===== src/rtl/sat_up_itl_ctrl.sv =====
// Sequencing controller for the SAT_UP 4-column row/column interleaver buffer.
// Writes a block of 4*(link_id+1) bits row-wise, then issues natural, interleaved and de-interleaved reads.
module sat_up_itl_ctrl (
    input  logic       clk,
    input  logic       n_rst,
    input  logic [5:0] link_id,
    input  logic       din,
    input  logic       din_vld,
    input  logic       request,
    output logic       mem_wen,
    output logic [7:0] mem_waddr,
    output logic       mem_wdata,
    output logic       mem_ren,
    output logic [7:0] mem_raddr_nat,
    output logic [7:0] mem_raddr_itl,
    output logic [7:0] mem_raddr_ditl,
    output logic       dout_vld,
    output logic       busy,
    output logic       drop
);

    typedef enum logic [1:0] {
        IDLE  = 2'd0,
        WRITE = 2'd1,
        READ  = 2'd2
    } state_t;

    state_t     state;
    logic [5:0] link_r;
    logic [7:0] w_cnt;
    logic [7:0] k_cnt;
    logic [5:0] ri;
    logic [1:0] ci;
    logic [5:0] dr;
    logic [1:0] dc;
    logic [7:0] base;

    logic [7:0] rows;
    logic [7:0] last_idx;

    assign rows     = {2'b00, link_r} + 8'd1;
    assign last_idx = {link_r, 2'b11};

    // NOTE: all state and outputs use non-blocking assignments so every register samples pre-edge values.
    always_ff @(posedge clk or negedge n_rst) begin
        if (!n_rst) begin
            state          <= IDLE;
            link_r         <= '0;
            w_cnt          <= '0;
            k_cnt          <= '0;
            ri             <= '0;
            ci             <= '0;
            dr             <= '0;
            dc             <= '0;
            base           <= '0;
            mem_wen        <= 1'b0;
            mem_waddr      <= '0;
            mem_wdata      <= 1'b0;
            mem_ren        <= 1'b0;
            mem_raddr_nat  <= '0;
            mem_raddr_itl  <= '0;
            mem_raddr_ditl <= '0;
            dout_vld       <= 1'b0;
            busy           <= 1'b0;
            drop           <= 1'b0;
        end else begin
            mem_wen  <= 1'b0;
            mem_ren  <= 1'b0;
            drop     <= 1'b0;
            dout_vld <= mem_ren;

            case (state)
                IDLE: begin
                    if (din_vld) begin
                        link_r    <= link_id;
                        mem_wen   <= 1'b1;
                        mem_waddr <= '0;
                        mem_wdata <= din;
                        w_cnt     <= 8'd1;
                        busy      <= 1'b1;
                        state     <= WRITE;
                    end
                end

                WRITE: begin
                    // A request coinciding with the final bit is deliberately dropped.
                    if (din_vld) begin
                        mem_wen   <= 1'b1;
                        mem_waddr <= w_cnt;
                        mem_wdata <= din;
                        if (w_cnt == last_idx) begin
                            w_cnt <= '0;
                            state <= READ;
                        end else begin
                            w_cnt <= w_cnt + 8'd1;
                        end
                    end
                end

                READ: begin
                    drop <= din_vld;
                    if (request) begin
                        mem_ren        <= 1'b1;
                        mem_raddr_nat  <= k_cnt;
                        mem_raddr_itl  <= {ri, ci};
                        mem_raddr_ditl <= base + {2'b00, dr};
                        if (k_cnt == last_idx) begin
                            k_cnt <= '0;
                            ri    <= '0;
                            ci    <= '0;
                            dr    <= '0;
                            dc    <= '0;
                            base  <= '0;
                            busy  <= 1'b0;
                            state <= IDLE;
                        end else begin
                            k_cnt <= k_cnt + 8'd1;
                            if (ri == link_r) begin
                                ri <= '0;
                                ci <= ci + 2'd1;
                            end else begin
                                ri <= ri + 6'd1;
                            end
                            // base tracks dc*rows so the de-interleaved address needs only an add.
                            if (dc == 2'd3) begin
                                dc   <= '0;
                                base <= '0;
                                dr   <= dr + 6'd1;
                            end else begin
                                dc   <= dc + 2'd1;
                                base <= base + rows;
                            end
                        end
                    end
                end

                default: state <= IDLE;
            endcase
        end
    end

endmodule

===== config.mk =====
export PLATFORM = ihp-sg13g2
export DESIGN_NAME = sat_up_itl_ctrl
export DESIGN_NICKNAME = d
export VERILOG_FILES = /design/src/rtl/sat_up_itl_ctrl.sv
export SDC_FILE = /design/constraint.sdc
export NUM_CORES = 1
export LEC_CHECK = 0
export BUFFER_PORTS_ARGS = -buffer_cell sg13g2_buf_2
export CAP_MARGIN = 40
export CORE_MARGIN = 18
export CORE_UTILIZATION = 45
export CTS_CLUSTER_SIZE = 6
export DETAILED_ROUTE_END_ITERATION = 7
export PLACE_DENSITY = 0.68
export SLEW_MARGIN = 20
export SYNTH_ARGS = -nofsm -noshare
export SYNTH_HDL_FRONTEND = slang
export SYNTH_SLANG_ARGS = --single-unit

===== constraint.sdc =====
create_clock -name clk -period 1.4 [get_ports clk]
set_input_delay 0.14 -clock clk [delete_from_list [all_inputs] [get_ports clk]]
set_output_delay 0.14 -clock clk [all_outputs]
set_load 0.05 [all_outputs]

==> results of run 1 <==
where the power goes:
group	total [mW]	switching [mW]	internal, mW
logic	2.50	1.51	0.994
registers	4.73	0.465	4.27
clock network	1.51	0.630	0.883
total	8.75	2.60	6.14
metal layers:
metal   vias up  GRT usage, %  part of all wire, %
Metal1     1898             -                    -
Metal2     1571          17.4                   54
Metal3       91          10.2                   42
Metal4        0             0                  3.3
Metal5        -             0                    0
sequential cells by signal, indices dropped and copies added (netlist names):
name	flops
mem_raddr_itl	8
dout_vld	1
base	8
dc	2
mem_raddr_ditl	8
mem_waddr	8
ci	2
busy	1
drop	1
k_cnt	8
dr	6
state	2
mem_ren	1
ri	6
w_cnt	8
link_r	6
mem_wdata	1
mem_raddr_nat	8
mem_wen	1
logic make-up after synthesis:
family          count (synthesis)  share of synthesized area (%)
simple gates                  156                           16.7
compound gates                118                           14.2
flops                          86                           50.9
buf+inv                        71                           7.52
xor+xnor                       36                           6.31
mux                            20                           4.39
final cells by class:
class / count / area share, %
repair buffers: 115 / 10.8
clock buffers: 17 / 4.22
clock inverters: 10 / 0.587
flip-flops and latches: 86 / 45.5
inverters: 29 / 1.70
multi-input cells: 330 / 37.2
repair_timing:
item                                    in CTS  in global routing
hold buffers                                 8                  0
setup buffers                                0                  4
endpoints found under the setup margin       3                 21
gates resized for setup                      1                  7
hold endpoints to repair                     8                  0
cloned                                       0                  0
pin swaps                                    0                  5
worst max-delay path, stage by stage, from the launching register on:
cell and delay [ps]:
dfrbpq_2 230, o21ai_1 170, a221oi_1 160, a221oi_1 250
or2_1 160, or3_1 100, nand4_1 100
worst paths after layout:
path,start,end,slack (ps),cells past startpoint
worst max-delay path,base[0]$_DFFE_PN0P_,base[5]$_DFFE_PN0P_,100,6
worst min-delay path,n_rst,mem_raddr_itl[7]$_DFFE_PN0P_,30,1
worst max register to register,base[0]$_DFFE_PN0P_,base[5]$_DFFE_PN0P_,100,6
worst min register to register,mem_ren$_DFF_PN0_,dout_vld$_DFF_PN0_,210,0
max in group asynchronous,n_rst,dr[5]$_DFFE_PN0P_,900,3
min in group clk,request,state[1]$_DFFE_PN0P_,50,4
cell usage in the layout, fill, tap and decap left out, types with 5 or more instances in the layout:
cell           synthesis  layout
and2_1                13      12
inv_1                 29      39
xor2_1                18      18
o21ai_1               73      73
xnor2_1               18      18
buf_8                  6      16
dfrbpq_1              86      82
mux2_1                20      20
nor2_1                20      20
a21o_1                17      17
or2_1                  8       8
a21oi_1               18      18
nand3_1               16      16
buf_2                 10      53
buf_1                 20      54
dlygate4sd3_1          0       8
nor3_1                13      12
nand2_1               53      53
nand4_1                6       6
or3_1                  5       5
==> summary.txt, run 1 <==
WL/cell - 23.6 µm
Rows - 35
TritonCTS Buffers - 17
root buffer cell - buf_4
Initial Utilization - 46.2%
# IOs - 49
final hold slack - 32.1 ps
Leak Pwr - 591 nW
status - finished, violations left
pin count of the biggest net entering global routing - 17
area occupied by multi-input gates - 3450 µm²
Cell variety after synth - 32
Final setup viols - 0
Initial DRC Count - 205
Core Footprint - 17900 µm²
Util after Layout - 51.8%
I/O Buffers - 48
fin worst setup slack - 99.1 ps
Final ANT Viol Nets - 0
clock tree buffer depth - 2
P&R area growth vs syn - 12.1%
global-route wire length before repair - 22.9 mm
WL final - 13.9 mm
Mapped Nets - 498
DIE HEIGHT - 172 µm
fmax - 0.769 GHz
startpoint types - register
initial antenna violation count - 0
global-route total usage across every layer - 6.70%
Synth top area share - 50.9%
top-count cell post-synth - dfrbpq_1
Slew headroom - 90.5%
Hold WC Path Type - in2async
Fin Setup TNS - 0 ps
clock latency on the worst-skew pair - 340 ps
register area - 4220 µm²
Metal2 wire length - 7.55 mm
Worst Path Required - 1600 ps
Die Area - 29500 µm²
Slew @ Worst Pin - 237 ps
Avg Inst Size Synth - 17.0 µm²
Vias - 3560
Post-synth top cells - 86 x dfrbpq_1, 73 x o21ai_1, 53 x nand2_1, 29 x inv_1
Seq/Total Area, Yosys - 50.9%
max-fanout violation count - 1
clock transition at the registers of the reported paths - 30 ps
Crit Path Class - reg2reg
CTS H-Tree Depth - 4
min Tclk post-route - 1300 ps
synthesized area - 8280 µm²
WL Metal4 - 451 µm
synthesized flop and latch total - 86
worst vdd ir - 17.1 mV
grt ovf - 0
Main synth FF type - dfrbpq_1
fillers - 1004
nets - 590
ant diodes - 0
Placer Congestion - 0.526
# DRC - 0
PwrDens - 943 nW/µm²
Final Slew Violations - 0
ratio of cells with drive above 1 in the final layout - 14.1%
Gate Count Post-Synth - 487
Post-Place Setup Slack - -9.79 ps
Area after DPL - 8650 µm²
Metal3 WL - 5.88 mm
via/cell ratio - 6.06
Max-Cap Viols - 0
Post-Layout Cell Count - 587
clock skew - 7.68 ps
RSZ-0062 raised after global routing - true
largest area contributor in the netlist - dfrbpq_1
total power - 8.75 mW
crit-path max FO - 7
failing checks - fanout limit
Syn. warnings - 1
first drt pass iteration count - 4
CTS sink cnt - 86
Critical Path End Type - register
HPWL after DPL - 10.6 mm
final worst-path cycle share - 92.9%
placed insts - 548
Synth area leaders - dfrbpq_1 51%, o21ai_1 8.0%, nand2_1 4.6%, mux2_1 4.4%, xnor2_1 3.2%
Die W - 172 µm
CTS tree - built
Fin. Hold Viols - 0
number of global-route vias before repair - 3615
Worst EP arrival - 1500 ps
tap cells - 0
Design Area, Final - 9280 µm²
No activity file was read; power rests on OpenSTA's default activity.
==> run 2: changes to the inputs <==
==> constraint.sdc (replaced) <==
create_clock -name clk -period 1.4 [get_ports clk]
set_input_delay 0.28 -clock clk [delete_from_list [all_inputs] [get_ports clk]]
set_output_delay 0.28 -clock clk [all_outputs]
set_load 0.05 [all_outputs]
==> summary.txt, run 2 (same netlist as run 1, synthesis figures left out) <==
Critical Path End Type - register
global-route wire length before repair - 22.7 mm (-0.82%)
fmax - 0.748 GHz (-2.7%)
Hold WC Path Type - in2reg
startpoint types - register
ratio of cells with drive above 1 in the final layout - 15.3% (+1.1 points)
Fin Setup TNS - 0 ps (unchanged)
PwrDens - 950 nW/µm² (+0.76%)
Design Area, Final - 9190 µm² (-0.94%)
Slew headroom - 90.7% (+0.16 points)
crit-path max FO - 7 (unchanged)
clock transition at the registers of the reported paths - 30 ps (about the same)
Final setup viols - 0 (unchanged)
via/cell ratio - 6.19 (+2.0%)
root buffer cell - buf_4
Rows - 35 (unchanged)
Max-Cap Viols - 0 (unchanged)
most common cell after layout, fill and taps aside - dfrbpq_1
CTS H-Tree Depth - 4 (unchanged)
TritonCTS Buffers - 17 (unchanged)
pin count of the biggest net entering global routing - 17 (unchanged)
Area after DPL - 8710 µm² (+0.65%)
Core Footprint - 17900 µm² (unchanged)
final worst-path cycle share - 95.5% (+2.6 points)
Hold Path Origin - link_id[5]
Initial Utilization - 46.2% (unchanged)
# DRC - 0 (unchanged)
status - finished, violations left
worst vdd ir - 11.3 mV (-34%)
Worst EP arrival - 1560 ps (+60 ps)
Worst Path Required - 1620 ps (+20 ps)
initial antenna violation count - 0 (unchanged)
Final ANT Viol Nets - 0 (unchanged)
WL/cell - 24.2 µm (+2.2%)
Leak Pwr - 593 nW (+0.36%)
RSZ-0062 raised after global routing - true
Vias - 3569 (+0.25%)
Placer Congestion - 0.517 (-1.8%)
clock skew - 4.31 ps (-3.37 ps)
commonest non-fill, non-tap cells in the layout - 83 x dfrbpq_1, 73 x o21ai_1, 55 x buf_2, 53 x nand2_1, 46 x buf_1
register area - 4220 µm² (about the same)
number of global-route vias before repair - 3571 (-1.2%)
Crit Path Class - reg2reg
Worst Hold Depth - 3
Util after Layout - 51.3% (-0.49 points)
CTS sink cnt - 86 (unchanged)
ant diodes - 0 (unchanged)
WL final - 13.9 mm (+0.43%)
area occupied by multi-input gates - 3450 µm² (unchanged)
fin worst setup slack - 62.9 ps (-36.2 ps)
DIE HEIGHT - 172 µm (unchanged)
WL Metal4 - 376 µm (-17%)
Metal3 WL - 6.06 mm (+3.1%)
nets - 580 (-1.7%)
Post-Layout Cell Count - 577 (-1.7%)
Slew @ Worst Pin - 233 ps (-4.04 ps)
first drt pass iteration count - 4 (unchanged)
R2R depth - 6 (unchanged)
global-route total usage across every layer - 6.65% (-0.048 points)
# IOs - 49 (unchanged)
fillers - 1015 (+1.1%)
hold buffers post-CTS - 0 (-8)
r2r setup slk - 60 ps (-40 ps)
grt ovf - 0 (unchanged)
Fin. Hold Viols - 0 (unchanged)
Initial DRC Count - 196 (-4.4%)
clock latency on the worst-skew pair - 340 ps (about the same)
Die Area - 29500 µm² (unchanged)
CTS tree - built
HPWL after DPL - 10.6 mm (-0.51%)
clock tree buffer depth - 2 (unchanged)
WHS Endpoint - link_r[5]$_DFFE_PN0P_
tap cells - 0 (unchanged)
Metal2 wire length - 7.50 mm (-0.62%)
RR Endpoint - base[4]$_DFFE_PN0P_
Die W - 172 µm (unchanged)
placed insts - 548 (unchanged)
failing checks - fanout limit
Post-Place Setup Slack - 54.1 ps (+63.9 ps)
P&R area growth vs syn - 11.1%
max-fanout violation count - 1 (unchanged)
FF-to-FF Start - base[0]$_DFFE_PN0P_
min Tclk post-route - 1340 ps (+36.2 ps)
Final Slew Violations - 0 (unchanged)
I/O Buffers - 48 (unchanged)
-- run 2: cell types whose count changed in the layout (fill, tap and decap cells not counted), sizes merged --
| cell | delta |
|---|---|
| dlygate4sd3 | -8 |
| buf | -2 |
-- run 2: worst max-delay path, stage by stage, from the launching register on --
cell      delay [ps]
dfrbpq_1         280
o21ai_1          150
a221oi_1         240
a21oi_1          160
xor2_1           140
a21o_1           140
a21o_1           110
-- run 2: worst max path at each step --
stage,from,slack (ps),cells after the start,end
3_5_place_dp,request,50,8,base[5]$_DFFE_PN0P_
6_report,base[0]$_DFFE_PN0P_,60,6,base[4]$_DFFE_PN0P_
4_1_cts,link_r[0]$_DFFE_PN0P_,50,6,base[4]$_DFFE_PN0P_
3_3_place_gp,link_r[0]$_DFFE_PN0P_,90,7,dr[5]$_DFFE_PN0P_
5_1_grt,base[0]$_DFFE_PN0P_,-10,6,base[4]$_DFFE_PN0P_
2_1_floorplan,link_r[5]$_DFFE_PN0P_,230,8,base[4]$_DFFE_PN0P_
-- run 2: stage by stage --
stage               total power [mW]  hold slack (ps)
CTS                             8.75             89.3
finish                          8.73             98.9
floorplan                       6.69              271
detailed placement              7.21              199
global route                    9.18             76.4
global placement                7.13              198
-- run 2: power breakdown --
part / internal [mW] / switching [mW]
Combinational: 0.985 / 1.49
Clock: 0.884 / 0.643
Sequential: 4.26 / 0.468
-- run 2: repair_timing --
action                                  in CTS  in global routing
gates resized for setup                      0                  5
endpoints found under the setup margin       0                 15
setup buffers                                0                  2
endpoints found under the hold margin        0                  0
-- run 2: area by class of cell --
class / count / area share, %
timing repair buffer: 105 / 9.99
multi-input combinational: 330 / 37.5
sequential: 86 / 45.9
clock buffer: 17 / 4.26
inverter: 29 / 1.72
clock inverter: 10 / 0.592
-- run 2: routing by layer --
layer / up-vias / share of wire, % / track usage (%)
Metal1: 1885 / - / -
Metal2: 1601 / 54 / 17.2
Metal3: 83 / 43 / 10.2
Metal4: 0 / 2.7 / 0
Metal5: - / 0 / 0
==> run 3: changes to the inputs <==
MAX_ROUTING_LAYER = Metal4   (was unset)
==> summary.txt, run 3 (same netlist as run 1, synthesis figures left out) <==
# IOs - 49 (unchanged)
Leak Pwr - 593 nW (unchanged)
initial antenna violation count - 0 (unchanged)
Die Area - 29500 µm² (unchanged)
area occupied by multi-input gates - 3450 µm² (unchanged)
Placer Congestion - 0.643 (+24%)
Slew @ Worst Pin - 233 ps (+0.0858 ps)
startpoint types - register
max-fanout violation count - 1 (unchanged)
CTS tree - built
WL/cell - 24.2 µm (about the same)
via/cell ratio - 6.20 (+0.25%)
commonest non-fill, non-tap cells in the layout - 83 x dfrbpq_1, 73 x o21ai_1, 55 x buf_2, 53 x nand2_1, 46 x buf_1
Net Switching - 2.61 mW (+0.23%)
min Tclk post-route - 1340 ps (+0.930 ps)
TritonCTS Buffers - 17 (unchanged)
most common cell after layout, fill and taps aside - dfrbpq_1
global-route total usage across every layer - 9.23% (+2.6 points)
WL final - 13.9 mm (about the same)
first drt pass iteration count - 4 (unchanged)
CP dominant cell by count - a21o_1
Final setup viols - 0 (unchanged)
pin count of the biggest net entering global routing - 17 (unchanged)
Slew headroom - 90.7% (about the same)
Int Power - 6.13 mW (about the same)
CTS sink cnt - 86 (unchanged)
critical-path cell list - o21ai_1 -> a221oi_1 -> a21oi_1 -> xor2_1 -> a21o_1 -> a21o_1
ratio of cells with drive above 1 in the final layout - 15.3% (unchanged)
status - finished, violations left
clock tree buffer depth - 2 (unchanged)
part of the power in the clock network - 17.5% (about the same)
PwrDens - 951 nW/µm² (about the same)
Design Area, Final - 9190 µm² (unchanged)
# DRC - 0 (unchanged)
Crit Path Class - reg2reg
fmax - 0.747 GHz (about the same)
tap cells - 0 (unchanged)
fillers - 1015 (unchanged)
Fin. Hold Viols - 0 (unchanged)
Final Slew Violations - 0 (unchanged)
Hold WC Path Type - in2reg
ant diodes - 0 (unchanged)
Vias - 3578 (+0.25%)
r2r setup slk - 60 ps (about the same)
root buffer cell - buf_4
Initial Utilization - 46.2% (unchanged)
Initial DRC Count - 197 (+0.51%)
P&R area growth vs syn - 11.1% (unchanged)
Rows - 35 (unchanged)
Util after Layout - 51.3% (unchanged)
final worst-path cycle share - 95.6% (about the same)
Max-Cap Viols - 0 (unchanged)
nets - 580 (unchanged)
Worst Path Required - 1620 ps (about the same)
failing checks - fanout limit
crit-path max FO - 7 (unchanged)
clock latency on the worst-skew pair - 340 ps (about the same)
Worst EP arrival - 1560 ps (about the same)
register area - 4220 µm² (unchanged)
Comb pwr share - 28.4% (about the same)
HPWL after DPL - 10.6 mm (unchanged)
crit path max-delay cell type - dfrbpq_1
Final ANT Viol Nets - 0 (unchanged)
CTS H-Tree Depth - 4 (unchanged)
DIE HEIGHT - 172 µm (unchanged)
Critical Path End Type - register
grt ovf - 0 (unchanged)
Sw Ratio - 29.8% (+0.049 points)
global-route wire length before repair - 22.8 mm (+0.38%)
I/O Buffers - 48 (unchanged)
RSZ-0062 raised after global routing - true
clock skew - 4.49 ps (+0.181 ps)
Core Footprint - 17900 µm² (unchanged)
clock transition at the registers of the reported paths - 30 ps (about the same)
Largest stage delay, worst path - 280 ps (about the same)
Flop pwr share - 54.2% (about the same)
Die W - 172 µm (unchanged)
Area after DPL - 8710 µm² (unchanged)
worst vdd ir - 11.3 mV (about the same)
number of global-route vias before repair - 3593 (+0.62%)
[run 3: repair_timing]
| item | CTS | global route |
|---|---|---|
| setup buffers | 0 | 2 |
| gates resized for setup | 0 | 5 |
| hold buffers | 0 | 0 |
| hold endpoints to repair | 0 | 0 |
| setup endpoints to repair | 0 | 15 |
[run 3: stage by stage]
stage | cells | TNS [ps] | setup slack [ps] | hold WS, ps | total power, mW
global placement | 548 | 0 | 92.0 | 198 | 7.13
CTS | 575 | 0 | 46.2 | 89.3 | 8.75
global route | 577 | -19.6 | -14.8 | 77.4 | 9.18
finish | 577 | 0 | 62.0 | 100 | 8.74
floorplan | 487 | 0 | 229 | 271 | 6.69
detailed placement | 548 | 0 | 54.1 | 199 | 7.21
[run 3: layout make-up]
class,instances,share of cell area [%]
clock inverter,10,0.592
inverter,29,1.72
sequential,86,45.9
multi-input combinational,330,37.5
clock buffer,17,4.26
timing repair buffer,105,9.99
[run 3: worst max-delay path, delay by kind of cell (launching register included)]
family / cells / cell delay (ps)
compound gates: 5 / 800
xor+xnor: 1 / 140
flops: 1 / 280
[run 3: final timing paths]
check / start / end / cells after the start
min: link_id[5] / link_r[5]$_DFFE_PN0P_ / 3
min reg2reg: mem_ren$_DFF_PN0_ / dout_vld$_DFF_PN0_ / 0
max reg2reg: base[0]$_DFFE_PN0P_ / base[4]$_DFFE_PN0P_ / 6
max in group asynchronous: n_rst / dout_vld$_DFF_PN0_ / 3
max: base[0]$_DFFE_PN0P_ / base[4]$_DFFE_PN0P_ / 6
min in group asynchronous: n_rst / w_cnt[5]$_DFFE_PN0P_ / 1
[run 3: power groups by stage]
stage | Clock [mW] | Sequential, mW | Combinational, mW
after global routing | 1.65 | 4.81 | 2.71
after floorplan | 0 | 4.92 | 1.77
after global placement | 0 | 4.75 | 2.39
after CTS | 1.56 | 4.73 | 2.46
final | 1.53 | 4.73 | 2.48
after detailed placement | 0 | 4.77 | 2.44
[run 3: layer usage]
metal	wire [µm]	vias to the layer above	track usage (%)	share of wire, %
Metal5	0	-	-	0
Metal4	300	0	0	2.2
Metal3	6030	63	10.2	43
Metal2	7620	1630	17.2	55
Metal1	-	1885	-	-
